**config.mk**
```make
export PLATFORM = asap7
export DESIGN_NAME = seq_divider
export DESIGN_NICKNAME = d
export VERILOG_FILES = /design/src/rtl/div_pkg.sv /design/src/rtl/seq_divider_step.sv /design/src/rtl/seq_divider.sv
export SDC_FILE = /design/constraint.sdc
export NUM_CORES = 1
export LEC_CHECK = 0
export BUFFER_PORTS_ARGS = -buffer_cell BUFx4_ASAP7_75t_R
export CORE_ASPECT_RATIO = 1.1
export CORE_MARGIN = 1.2
export CORE_UTILIZATION = 35
export CORNER = BC
export DETAILED_ROUTE_END_ITERATION = 8
export MAX_ROUTING_LAYER = M5
export REMOVE_ABC_BUFFERS = 1
export SKIP_CTS_REPAIR_TIMING = 1
export SLEW_MARGIN = 15
export SYNTH_ARGS = -nofsm -noshare
export SYNTH_HDL_FRONTEND = slang
export SYNTH_SLANG_ARGS = --single-unit
```
**constraint.sdc**
```tcl
# times in ps, capacitances in fF
create_clock -name Clk -period 240 [get_ports Clk]
set_input_delay 0 -clock Clk [delete_from_list [all_inputs] [get_ports Clk]]
set_output_delay 0 -clock Clk [all_outputs]
set_load 5 [all_outputs]
```
**src/rtl/div_pkg.sv**
```systemverilog
// Shared types and helpers for the iterative restoring divider.
package div_pkg;

  localparam int DIV_WIDTH = 8;

  typedef enum logic [1:0] {IDLE, ITER, FIX, DONE} div_state_t;

  // Negates the low w bits of v when neg is set; the result is masked to w bits.
  function automatic logic [63:0] cond_negate(input logic [63:0] v, input logic neg,
                                              input int unsigned w);
    logic [63:0] mask;
    mask = (w >= 64) ? '1 : ((64'd1 << w) - 64'd1);
    return (neg ? (~v + 64'd1) : v) & mask;
  endfunction

endpackage

```
**src/rtl/seq_divider_step.sv**
```systemverilog
// One combinational restoring-division step on a {R,Q} pair with divisor D.
module div_step #(
  parameter int WIDTH = 8
) (
  input  logic [WIDTH:0]   R_i,
  input  logic [WIDTH-1:0] Q_i,
  input  logic [WIDTH-1:0] D_i,
  output logic [WIDTH:0]   R_next_o,
  output logic [WIDTH-1:0] Q_next_o
);

  logic [WIDTH:0]   rShifted;
  logic [WIDTH+1:0] trial;
  logic             fits;

  // A bit shifted out of R's top means the value already exceeds any divisor.
  always_comb begin
    rShifted = {R_i[WIDTH-1:0], Q_i[WIDTH-1]};
    trial    = {1'b0, rShifted} - {2'b00, D_i};
    fits     = R_i[WIDTH] | ~trial[WIDTH+1];
    R_next_o = fits ? trial[WIDTH:0] : rShifted;
    Q_next_o = {Q_i[WIDTH-2:0], fits};
  end

endmodule

```
**src/rtl/seq_divider.sv**
```systemverilog
// Iterative restoring divider with a level-sensitive Start handshake and optional signed mode.
module seq_divider
  import div_pkg::*;
#(
  parameter int WIDTH  = DIV_WIDTH,
  parameter bit SIGNED = 1'b0
) (
  input  logic             Clk,
  input  logic             Reset_n,
  input  logic             Start,
  input  logic [WIDTH-1:0] Dividend,
  input  logic [WIDTH-1:0] Divisor,
  output logic [WIDTH-1:0] Quotient,
  output logic [WIDTH-1:0] Remainder,
  output logic             Busy,
  output logic             Done,
  output logic             Div_By_Zero,
  output logic             Overflow
);

  localparam int CW = (WIDTH > 1) ? $clog2(WIDTH) : 1;
  localparam logic [CW-1:0]    LAST    = CW'(WIDTH - 1);
  localparam logic [WIDTH-1:0] MIN_VAL = {1'b1, {(WIDTH-1){1'b0}}};

  div_state_t       state_q;
  logic [WIDTH:0]   r_q;
  logic [WIDTH-1:0] q_q;
  logic [WIDTH-1:0] d_q;
  logic [WIDTH-1:0] dvdRaw_q;
  logic [CW-1:0]    count_q;
  logic             negQ_q;
  logic             negR_q;
  logic             dbz_q;
  logic             ovf_q;
  logic             fixPhase_q;
  logic [WIDTH-1:0] qFix_q;
  logic [WIDTH-1:0] rFix_q;

  logic             dvdNeg;
  logic             dvsNeg;
  logic [WIDTH-1:0] dvdMag;
  logic [WIDTH-1:0] dvsMag;
  logic [WIDTH:0]   rStep;
  logic [WIDTH-1:0] qStep;

  assign dvdNeg = SIGNED && Dividend[WIDTH-1];
  assign dvsNeg = SIGNED && Divisor[WIDTH-1];
  assign dvdMag = WIDTH'(cond_negate(64'(Dividend), dvdNeg, WIDTH));
  assign dvsMag = WIDTH'(cond_negate(64'(Divisor), dvsNeg, WIDTH));

  div_step #(.WIDTH(WIDTH)) u_step (
    .R_i      (r_q),
    .Q_i      (q_q),
    .D_i      (d_q),
    .R_next_o (rStep),
    .Q_next_o (qStep)
  );

  // FIX spans two cycles: sign correction is registered first, then copied to
  // the outputs, so results only ever change on the FIX->DONE edge.
  always_ff @(posedge Clk or negedge Reset_n) begin
    if (!Reset_n) begin
      state_q     <= IDLE;
      r_q         <= '0;
      q_q         <= '0;
      d_q         <= '0;
      dvdRaw_q    <= '0;
      count_q     <= '0;
      negQ_q      <= 1'b0;
      negR_q      <= 1'b0;
      dbz_q       <= 1'b0;
      ovf_q       <= 1'b0;
      fixPhase_q  <= 1'b0;
      qFix_q      <= '0;
      rFix_q      <= '0;
      Quotient    <= '0;
      Remainder   <= '0;
      Busy        <= 1'b0;
      Done        <= 1'b0;
      Div_By_Zero <= 1'b0;
      Overflow    <= 1'b0;
    end else begin
      case (state_q)
        IDLE: begin
          if (Start) begin
            q_q        <= dvdMag;
            d_q        <= dvsMag;
            dvdRaw_q   <= Dividend;
            r_q        <= '0;
            count_q    <= '0;
            negQ_q     <= dvdNeg ^ dvsNeg;
            negR_q     <= dvdNeg;
            dbz_q      <= (Divisor == '0);
            ovf_q      <= SIGNED && (Dividend == MIN_VAL) && (Divisor == '1);
            fixPhase_q <= 1'b0;
            Busy       <= 1'b1;
            state_q    <= ITER;
          end
        end
        ITER: begin
          r_q <= rStep;
          q_q <= qStep;
          if (count_q == LAST) begin
            state_q <= FIX;
          end else begin
            count_q <= count_q + CW'(1);
          end
        end
        FIX: begin
          if (!fixPhase_q) begin
            qFix_q     <= dbz_q ? '1 :
                          WIDTH'(cond_negate(64'(q_q), negQ_q, WIDTH));
            rFix_q     <= dbz_q ? dvdRaw_q :
                          WIDTH'(cond_negate(64'(r_q[WIDTH-1:0]), negR_q, WIDTH));
            fixPhase_q <= 1'b1;
          end else begin
            Quotient    <= qFix_q;
            Remainder   <= rFix_q;
            Div_By_Zero <= dbz_q;
            Overflow    <= ovf_q;
            fixPhase_q  <= 1'b0;
            Busy        <= 1'b0;
            Done        <= 1'b1;
            state_q     <= DONE;
          end
        end
        DONE: begin
          if (!Start) begin
            Done    <= 1'b0;
            state_q <= IDLE;
          end
        end
        default: state_q <= IDLE;
      endcase
    end
  end

  assert property (@(posedge Clk) disable iff (!Reset_n) !(Busy && Done));
  assert property (@(posedge Clk) disable iff (!Reset_n) count_q <= LAST);

endmodule
```
==> results of run 1 <==
[stage by stage]
| stage | utilization [%] | area, µm² | setup slack, ps | instances |
|---|---|---|---|---|
| global placement | 42.38 | 65.84 | 2.867 | 578 |
| floorplan | - | 57.43 | -3.399 | 424 |
| detailed placement | 42.38 | 65.84 | -0.6415 | 578 |
| global route | 46.19 | 71.76 | -12.04 | 652 |
| finish | 46.19 | 71.76 | -3.275 | 652 |
| CTS | 43.34 | 67.33 | -3.682 | 592 |
[layer usage]
layer / GRT usage [%] / up-vias / wire, µm
M4: 1.635 / 31 / 70
M1: - / 1524 / -
M6: - / 0 / 0
M3: 10.71 / 144 / 517
M7: - / - / 0
M2: 13.61 / 2274 / 449
M5: 2.554 / 0 / 38
[flip-flops by register name, indices dropped and copies added, names as in the netlist]
name and cells:
q_q 8, Div_By_Zero 1, count_q 3, Done 1, dbz_q 1, Quotient 8
qFix_q 8, dvdRaw_q 8, Busy 1, Remainder 8, fixPhase_q 1, r_q 9
d_q 8, rFix_q 8, state_q 2
[synth_stat cells (3+ instances only)]
master       instances  area, µm²
DFFASRHQNx1         75      28.43
INVx1               47      2.056
NAND2x1             41      3.587
AO21x1              36      3.149
OA21x2              25      2.552
BUFx2               20      1.458
NOR2x1              17      1.487
OA211x2             17      1.983
AOI21x1             16      1.866
AND3x1              12      1.050
XNOR2x2             10      1.604
AO32x1               9      1.050
MAJx2                6     0.7873
AND2x2               5     0.4374
NAND3x1              5     0.8019
OR3x1                4     0.3499
AO221x1              3     0.4374
OR2x4                3     0.3499
[cell families after synthesis]
| family | count (synthesis) |
|---|---|
| xor+xnor | 10 |
| simple gates | 92 |
| flops | 75 |
| buf+inv | 71 |
| compound gates | 114 |
| fa+ha+maj | 7 |
| other cells | 2 |
[worst max-delay path by stage]
| stage | start | endpoint | slack, ps | depth (start not counted) |
|---|---|---|---|---|
| after floorplan | q_q[7] | r_q[8] | -3 | 10 |
| after global placement | d_q[0] | r_q[8] | 3 | 11 |
| after detailed placement | d_q[0] | r_q[8] | -0.6 | 11 |
| after CTS | d_q[0] | r_q[8] | -4 | 11 |
| after global routing | d_q[0] | r_q[8] | -12 | 11 |
| final | d_q[1] | r_q[8] | -3 | 9 |
[layout make-up]
type	count	area [µm²]	area share [%]
multi-input combinational	224	23.52	32.77
sequential	75	28.43	39.62
timing repair buffer	117	9.944	13.86
inverter	50	2.260	3.149
clock buffer	12	1.341	1.869
tap	96	2.799	3.901
clock inverter	2	0.1458	0.2032
tie	76	3.324	4.632
[power by group through the flow]
stage	clock network (mW)	registers, mW	logic (mW)
floorplan	0	0.982	1.28
global placement	0	0.967	1.60
detailed placement	0	0.971	1.61
CTS	0.300	0.958	1.62
global route	0.316	0.970	1.79
finish	0.297	0.956	1.71
[tightest hold or removal path, stage by stage]
cell and delay, ps:
BUFx2 11, BUFx4 20, BUFx2 16, NOR2x1 8
AOI21x1 7
==> flow_summary.toml, run 1 <==
[setup_path]
critPathTopFamily = "adder cells"
cp_num_buf_inv = 1
r2r_slack_ps = -3
arrival_ps = 278
r2r_cells = 9
rr_endpoint = "r_q[8]"
startpoint_type = "register"
required_ps = 274
end_kind = "register"
crit_slowest_cell = "DFFASRHQNx1"
crit_path_frequent_cell = "MAJx2"
cp_cell_sequence = "FAx1 -> INVx1 -> MAJx2 -> AO221x1 -> NAND2x1 -> MAJx2 -> MAJx2 -> XNOR2x2 -> AO32x1"
path_class = "register to register"
r2r-start = "d_q[1]"
path_max_fanout = 4
critPathMaxStageDelay_ps = 58

[pwr]
pwr-share-clk_pct = 10.0
p_per_area_nw_per_um2 = 41360
vdd_drop_max_mv = 8.019
total_power_mw = 2.968
seq_power_share_pct = 32.2
p_leak_nw = 36.07
power.switching_mw = 1.153
combinationalPowerShare_pct = 57.8
intPower_mw = 1.815
swShare_pct = 38.84

[placed_design]
place.gp.congestion = 0.5734
place_hpwl_um = 736.4
place.port_buffers = 37

[detailed_routing]
wirelength_um = 1076
ant_nets = 0
viasPerCell = 6.094
drc = 0
firstDrtPassIters = 3
drtIter0Drc = 101
routedWlPerCell_um = 1.650
vias = 3973

[clock_tree]
cts_tree = "built"
root_buffer = "BUFx4"
numCtsBuffers = 9
cts_sinks = 75
cts_max_path_buffers = 2
ctsHtreeMaxLevel = 3
clock_latency_ps = 48
path_clk_slew_ps = 17

[run_status]
status = "finished with violations"
violations = "negative setup slack"

[worst_hold_path]
hold_path_depth = 5
min_to = "state_q[1]"
hold_start = "Start"
hold_class = "input port to register"

[logic_synthesis]
async_flop_share_pct = 100.0
yosys.area_share.simple_pct = 15.44
synth_xor_xnor_area_share_pct = 2.874
synth_comb_area_leader = "compound AO/OA/AOI/OAI gates"
synth_cell_types = 34
synth_cells = 371
synth_ff_type = "DFFASRHQNx1"
ys_warn_count = 1
ys_seq_elements = 75
synth_area_um2 = 55.80
synth_compound_area_share_pct = 21.87
syn_area_per_cell_um2 = 0.1504
synth_fa_ha_area_share_pct = 1.777
synth_seq_area_share_pct = 50.95

[die]
dieArea_um2 = 225.8
io_pins = 39
rows = 48
die_x_um = 14.44
die_h_um = 15.64
start_util_pct = 35.91
fp.coreArea_um2 = 155.4

[grt]
grt_pass1_wl_um = 1657
grt_max_degree = 76
track_usage_pct = 7.528
gr-total-overflow = 0
grt_pass1_vias = 3330

[sta]
tightest_slew_ps = 128.7
final_hold_viol_count = 0
hold_ws_ps = 3.348
setup-tns-final_ps = -3.275
rsz0062_at_grt = "true"
setup_violations = 1
slew-limit-headroom_pct = 59.79
slew_viol_final = 0
period_share_pct = 101.4
fin_skew_ps = 3.043
setup_ws_ps = -3.275
clock.fmax_ghz = 4.111
min_period_ps = 243.3

[cells_and_area]
final_cell_mix = "75 x DFFASRHQNx1, 75 x TIEHIx1, 58 x BUFx2"
layout-drive-gt1-share_pct = 36.87
n_fill_cell = 807
area_growth_pct = 28.61
nets = 573
antenna_cells = 0

[flow_run]
cap_violations = 0
Power figures use the tool's default switching activity.
==> run 2: changes to the inputs <==
TNS_END_PERCENT = 1   (was default)
==> flow_summary.toml, run 2 (synthesis gave the netlist of run 1 again) <==
[run_status]
status = "finished with violations"
violations = "negative setup slack"

[setup_path]
arrival_ps = 277
r2r_cells = 9
r2r_slack_ps = -4
setup.worst_path.start = "d_q[1]"
path_class = "register to register"
path_max_fanout = 4
required_ps = 274
startpoint_type = "register"
cp-endpoint = "r_q[8]"
end_kind = "register"
rr_endpoint = "r_q[8]"
r2r-start = "d_q[1]"

[pwr]
p_per_area_nw_per_um2 = 41140
combinationalPowerShare_pct = 57.5
p_leak_nw = 35.94
power.switching_mw = 1.142
seq_power_share_pct = 32.5
swShare_pct = 38.78
intPower_mw = 1.803
vdd_drop_max_mv = 7.953
pwr-share-clk_pct = 10.1

[cells_and_area]
layout.area.seq_um2 = 28.43
utilization_pct = 46.07
regMostFlops = "r_q"
n_fill_cell = 806
nets = 571
finalNonFillerCells = 650
multi_input_area_um2 = 23.42
largest_reg_flops = 9
antenna_cells = 0
area_growth_pct = 28.27
final_area_um2 = 71.57
layout-drive-gt1-share_pct = 36.64
final_cell_mix = "75 x DFFASRHQNx1, 75 x TIEHIx1, 58 x BUFx2"

[die]
start_util_pct = 35.91
rows = 48
dieArea_um2 = 225.8
fp.coreArea_um2 = 155.4
die_h_um = 15.64
die_x_um = 14.44
io_pins = 39

[grt]
gr-total-overflow = 0
track_usage_pct = 7.528
grt_pass1_vias = 3330
m3_usage_pct = 10.71
grt-busiest-layer = "M2"
grt_pass1_wl_um = 1657
grt_max_degree = 76
grt_use_m4_pct = 1.635
m2_usage_pct = 13.61

[sta]
fin_skew_ps = 2.829
setup_violations = 3
final_hold_viol_count = 0
period_share_pct = 101.5
clock.fmax_ghz = 4.105
slew-limit-headroom_pct = 59.61
rsz0062_at_grt = "true"
tightest_slew_ps = 129.2
setup_ws_ps = -3.594
slew_viol_final = 0
min_period_ps = 243.6

[flow_run]
cap_violations = 0

[detailed_routing]
drtIter0Drc = 119
vias = 3966
viasPerCell = 6.102
firstDrtPassIters = 4
wirelength_um = 1064
routedWlPerCell_um = 1.637
ant_nets = 0
drc = 0

[clock_tree]
cts_sinks = 75
ctsHtreeMaxLevel = 3
numCtsBuffers = 9
clock_latency_ps = 47
root_buffer = "BUFx4"
cts_tree = "built"
path_clk_slew_ps = 17
cts_max_path_buffers = 2

[placed_design]
dp_cells = 578
placed_area_um2 = 65.84
place.port_buffers = 37
place_hpwl_um = 736.4
place.gp.congestion = 0.5734

[worst_hold_path]
hold_class = "input port to register"
==> run 2: worst min-delay path by stage <==
stage	startpoint	to	slack, ps	depth (start not counted)
floorplan	Reset_n	Busy	-17	0
global placement	Divisor[6]	d_q[6]	21	2
detailed placement	Divisor[2]	d_q[2]	21	2
CTS	Divisor[4]	d_q[4]	-32	2
global route	Start	state_q[1]	1	5
finish	Start	state_q[1]	3	5
==> run 2: critical path, cell delays in order, from the launching register on <==
cell and delay, ps:
DFFASRHQNx1 58, FAx1 30, INVx1 11, MAJx2 22
AO221x1 22, NAND2x1 12, MAJx2 19, MAJx2 17
XNOR2x2 20, AO32x1 18
==> run 2: metal layers <==
metal / wire [µm] / up-vias
M1: - / 1518
M2: 441 / 2258
M3: 509 / 159
M4: 74 / 31
M5: 38 / 0
M6: 0 / 0
M7: 0 / -
==> run 2: layout make-up <==
| class | instances | share of cell area, % |
|---|---|---|
| clock buffer | 12 | 1.874 |
| clock inverter | 2 | 0.2037 |
| inverter | 50 | 3.157 |
| multi-input combinational | 223 | 32.72 |
| sequential | 75 | 39.72 |
| tap | 96 | 3.911 |
| tie | 76 | 4.645 |
| timing repair buffer | 116 | 13.77 |
==> run 2: power by group through the flow <==
stage	Combinational (mW)	Sequential [mW]	Clock, mW
6_report	1.69	0.956	0.297
5_1_grt	1.77	0.970	0.316
4_1_cts	1.62	0.958	0.300
3_5_place_dp	1.61	0.971	0
3_3_place_gp	1.60	0.967	0
2_1_floorplan	1.28	0.982	0
==> run 2: metrics by stage <==
| step | total power, mW | TNS, ps | hold WS [ps] | worst slack, ps |
|---|---|---|---|---|
| finish | 2.945 | -6.745 | 3.109 | -3.594 |
| global route | 3.053 | -48.47 | 1.247 | -11.88 |
| CTS | 2.874 | -5.124 | -31.99 | -3.682 |
| detailed placement | 2.584 | -0.6415 | 21.03 | -0.6415 |
| global placement | 2.571 | 0 | 20.91 | 2.867 |
| floorplan | 2.260 | -53.23 | -16.90 | -3.399 |
==> run 3: changes to the inputs <==
ABC_CLOCK_PERIOD_IN_PS = 240   (was default)
GPL_TIMING_DRIVEN = 0   (was default)
SETUP_SLACK_MARGIN = 30.0   (was default)
==> flow_summary.toml, run 3 (synthesis gave the netlist of run 1 again) <==
[cells_and_area]
final_area_um2 = 71.38
regMostFlops = "r_q"
antenna_cells = 0
layout-drive-gt1-share_pct = 36.56
final_cell_mix = "75 x DFFASRHQNx1, 75 x TIEHIx1, 59 x BUFx2"
nets = 563
area_growth_pct = 27.93
largest_reg_flops = 9
utilization_pct = 45.95

[detailed_routing]
routed-wl-m4_um = 58
viasPerCell = 5.939
routedWlPerCell_um = 1.622
drc = 0
routed.top_layer = "M5"
wl_m2_um = 423
vias = 3819
firstDrtPassIters = 3
drtIter0Drc = 74
wirelength_um = 1043
wl_m3_um = 528
ant_nets = 0

[pwr]
p_leak_nw = 35.82
swShare_pct = 37.82
intPower_mw = 1.857
power.switching_mw = 1.130
combinationalPowerShare_pct = 54.7
p_per_area_nw_per_um2 = 41850
seq_power_share_pct = 33.2
vdd_drop_max_mv = 8.334
pwr-share-clk_pct = 12.0

[die]
io_pins = 39
fp.coreArea_um2 = 155.4
rows = 48
die_x_um = 14.44
start_util_pct = 35.91
die_h_um = 15.64
dieArea_um2 = 225.8

[sta]
setup_violations = 7
setup_ws_ps = -10.87
min_period_ps = 250.9
final_hold_viol_count = 0
tightest_slew_ps = 134.6
period_share_pct = 104.5
rsz0062_at_grt = "true"
fin_skew_ps = 3.021
slew_viol_final = 0
clock.fmax_ghz = 3.986
slew-limit-headroom_pct = 57.94

[run_status]
status = "finished with violations"
violations = "negative setup slack"

[grt]
gr-total-overflow = 0
track_usage_pct = 7.333
grt_pass1_vias = 3331
grt_pass1_wl_um = 1624
grt_max_degree = 76

[setup_path]
r2r-start = "q_q[7]"
path_max_fanout = 5
required_ps = 274
startpoint_type = "register"
end_kind = "register"
setup.worst_path.start = "q_q[7]"
path_class = "register to register"
arrival_ps = 285

[placed_design]
place.gp.congestion = 0.5742
place_hpwl_um = 699.2
placed_area_um2 = 64.01
place.port_buffers = 37

[flow_run]
cap_violations = 0

[clock_tree]
cts_max_path_buffers = 2
clock_latency_ps = 48
ctsHtreeMaxLevel = 3
path_clk_slew_ps = 17
cts_tree = "built"
cts_sinks = 75
root_buffer = "BUFx4"
numCtsBuffers = 9

[worst_hold_path]
hold_class = "input port to register"
hold_start = "Start"
## run 3: cell types whose count changed in the layout (fill, tap and decap cells not counted), sizes merged
cell / delta
BUF: -5
INV: -2
## run 3: power groups by stage
| stage | Clock (mW) | Combinational (mW) | Sequential (mW) |
|---|---|---|---|
| after floorplan | 0 | 1.28 | 0.982 |
| after global placement | 0 | 1.49 | 1.01 |
| after detailed placement | 0 | 1.50 | 1.01 |
| after CTS | 0.366 | 1.51 | 0.995 |
| after global routing | 0.380 | 1.71 | 1.01 |
| final | 0.359 | 1.64 | 0.993 |
## run 3: final cells by class
cell class	count	area (µm²)
multi-input combinational	223	23.44
tap	96	2.799
timing repair buffer	108	9.156
clock buffer	15	1.939
sequential	75	28.43
inverter	50	2.289
tie	76	3.324
fill	811	83.98
## run 3: metrics by stage
stage	power, mW	TNS [ps]	instances	setup slack, ps	hold slack, ps
2_1_floorplan	2.260	-53.23	424	-3.399	-16.90
3_3_place_gp	2.492	-606.9	557	-30.92	20.93
3_5_place_dp	2.510	-686.9	557	-33.11	21.10
4_1_cts	2.866	-802.0	572	-36.11	-31.71
5_1_grt	3.097	-87.23	643	-15.06	1.110
6_report	2.988	-32.82	643	-10.87	3.860
## run 3: path summary, 6_finish.rpt
check / depth (start not counted) / slack [ps] / end
worst min-delay path: 4 / 4 / Done
max in group asynchronous: 6 / 152 / state_q[1]
worst max register to register: 10 / -11 / r_q[8]
min in group asynchronous: 5 / 9 / q_q[6]
worst min register to register: 1 / 41 / qFix_q[2]
worst max-delay path: 10 / -11 / r_q[8]
## run 3: metal layers
metal | vias up | track usage (%)
M1 | 1503 | -
M4 | 33 | 1.670
M6 | 0 | -
M3 | 144 | 10.98
M7 | - | -
M5 | 0 | 2.446
M2 | 2139 | 12.54
## run 3: worst max-delay path: stages, from the launching register on
cell and delay [ps]:
DFFASRHQNx1 57, NAND2x1 15, FAx1 22, INVx1 11, MAJx2 22, AO221x1 22
NAND2x1 13, MAJx2 19, MAJx2 17, XNOR2x2 20, AO32x1 17
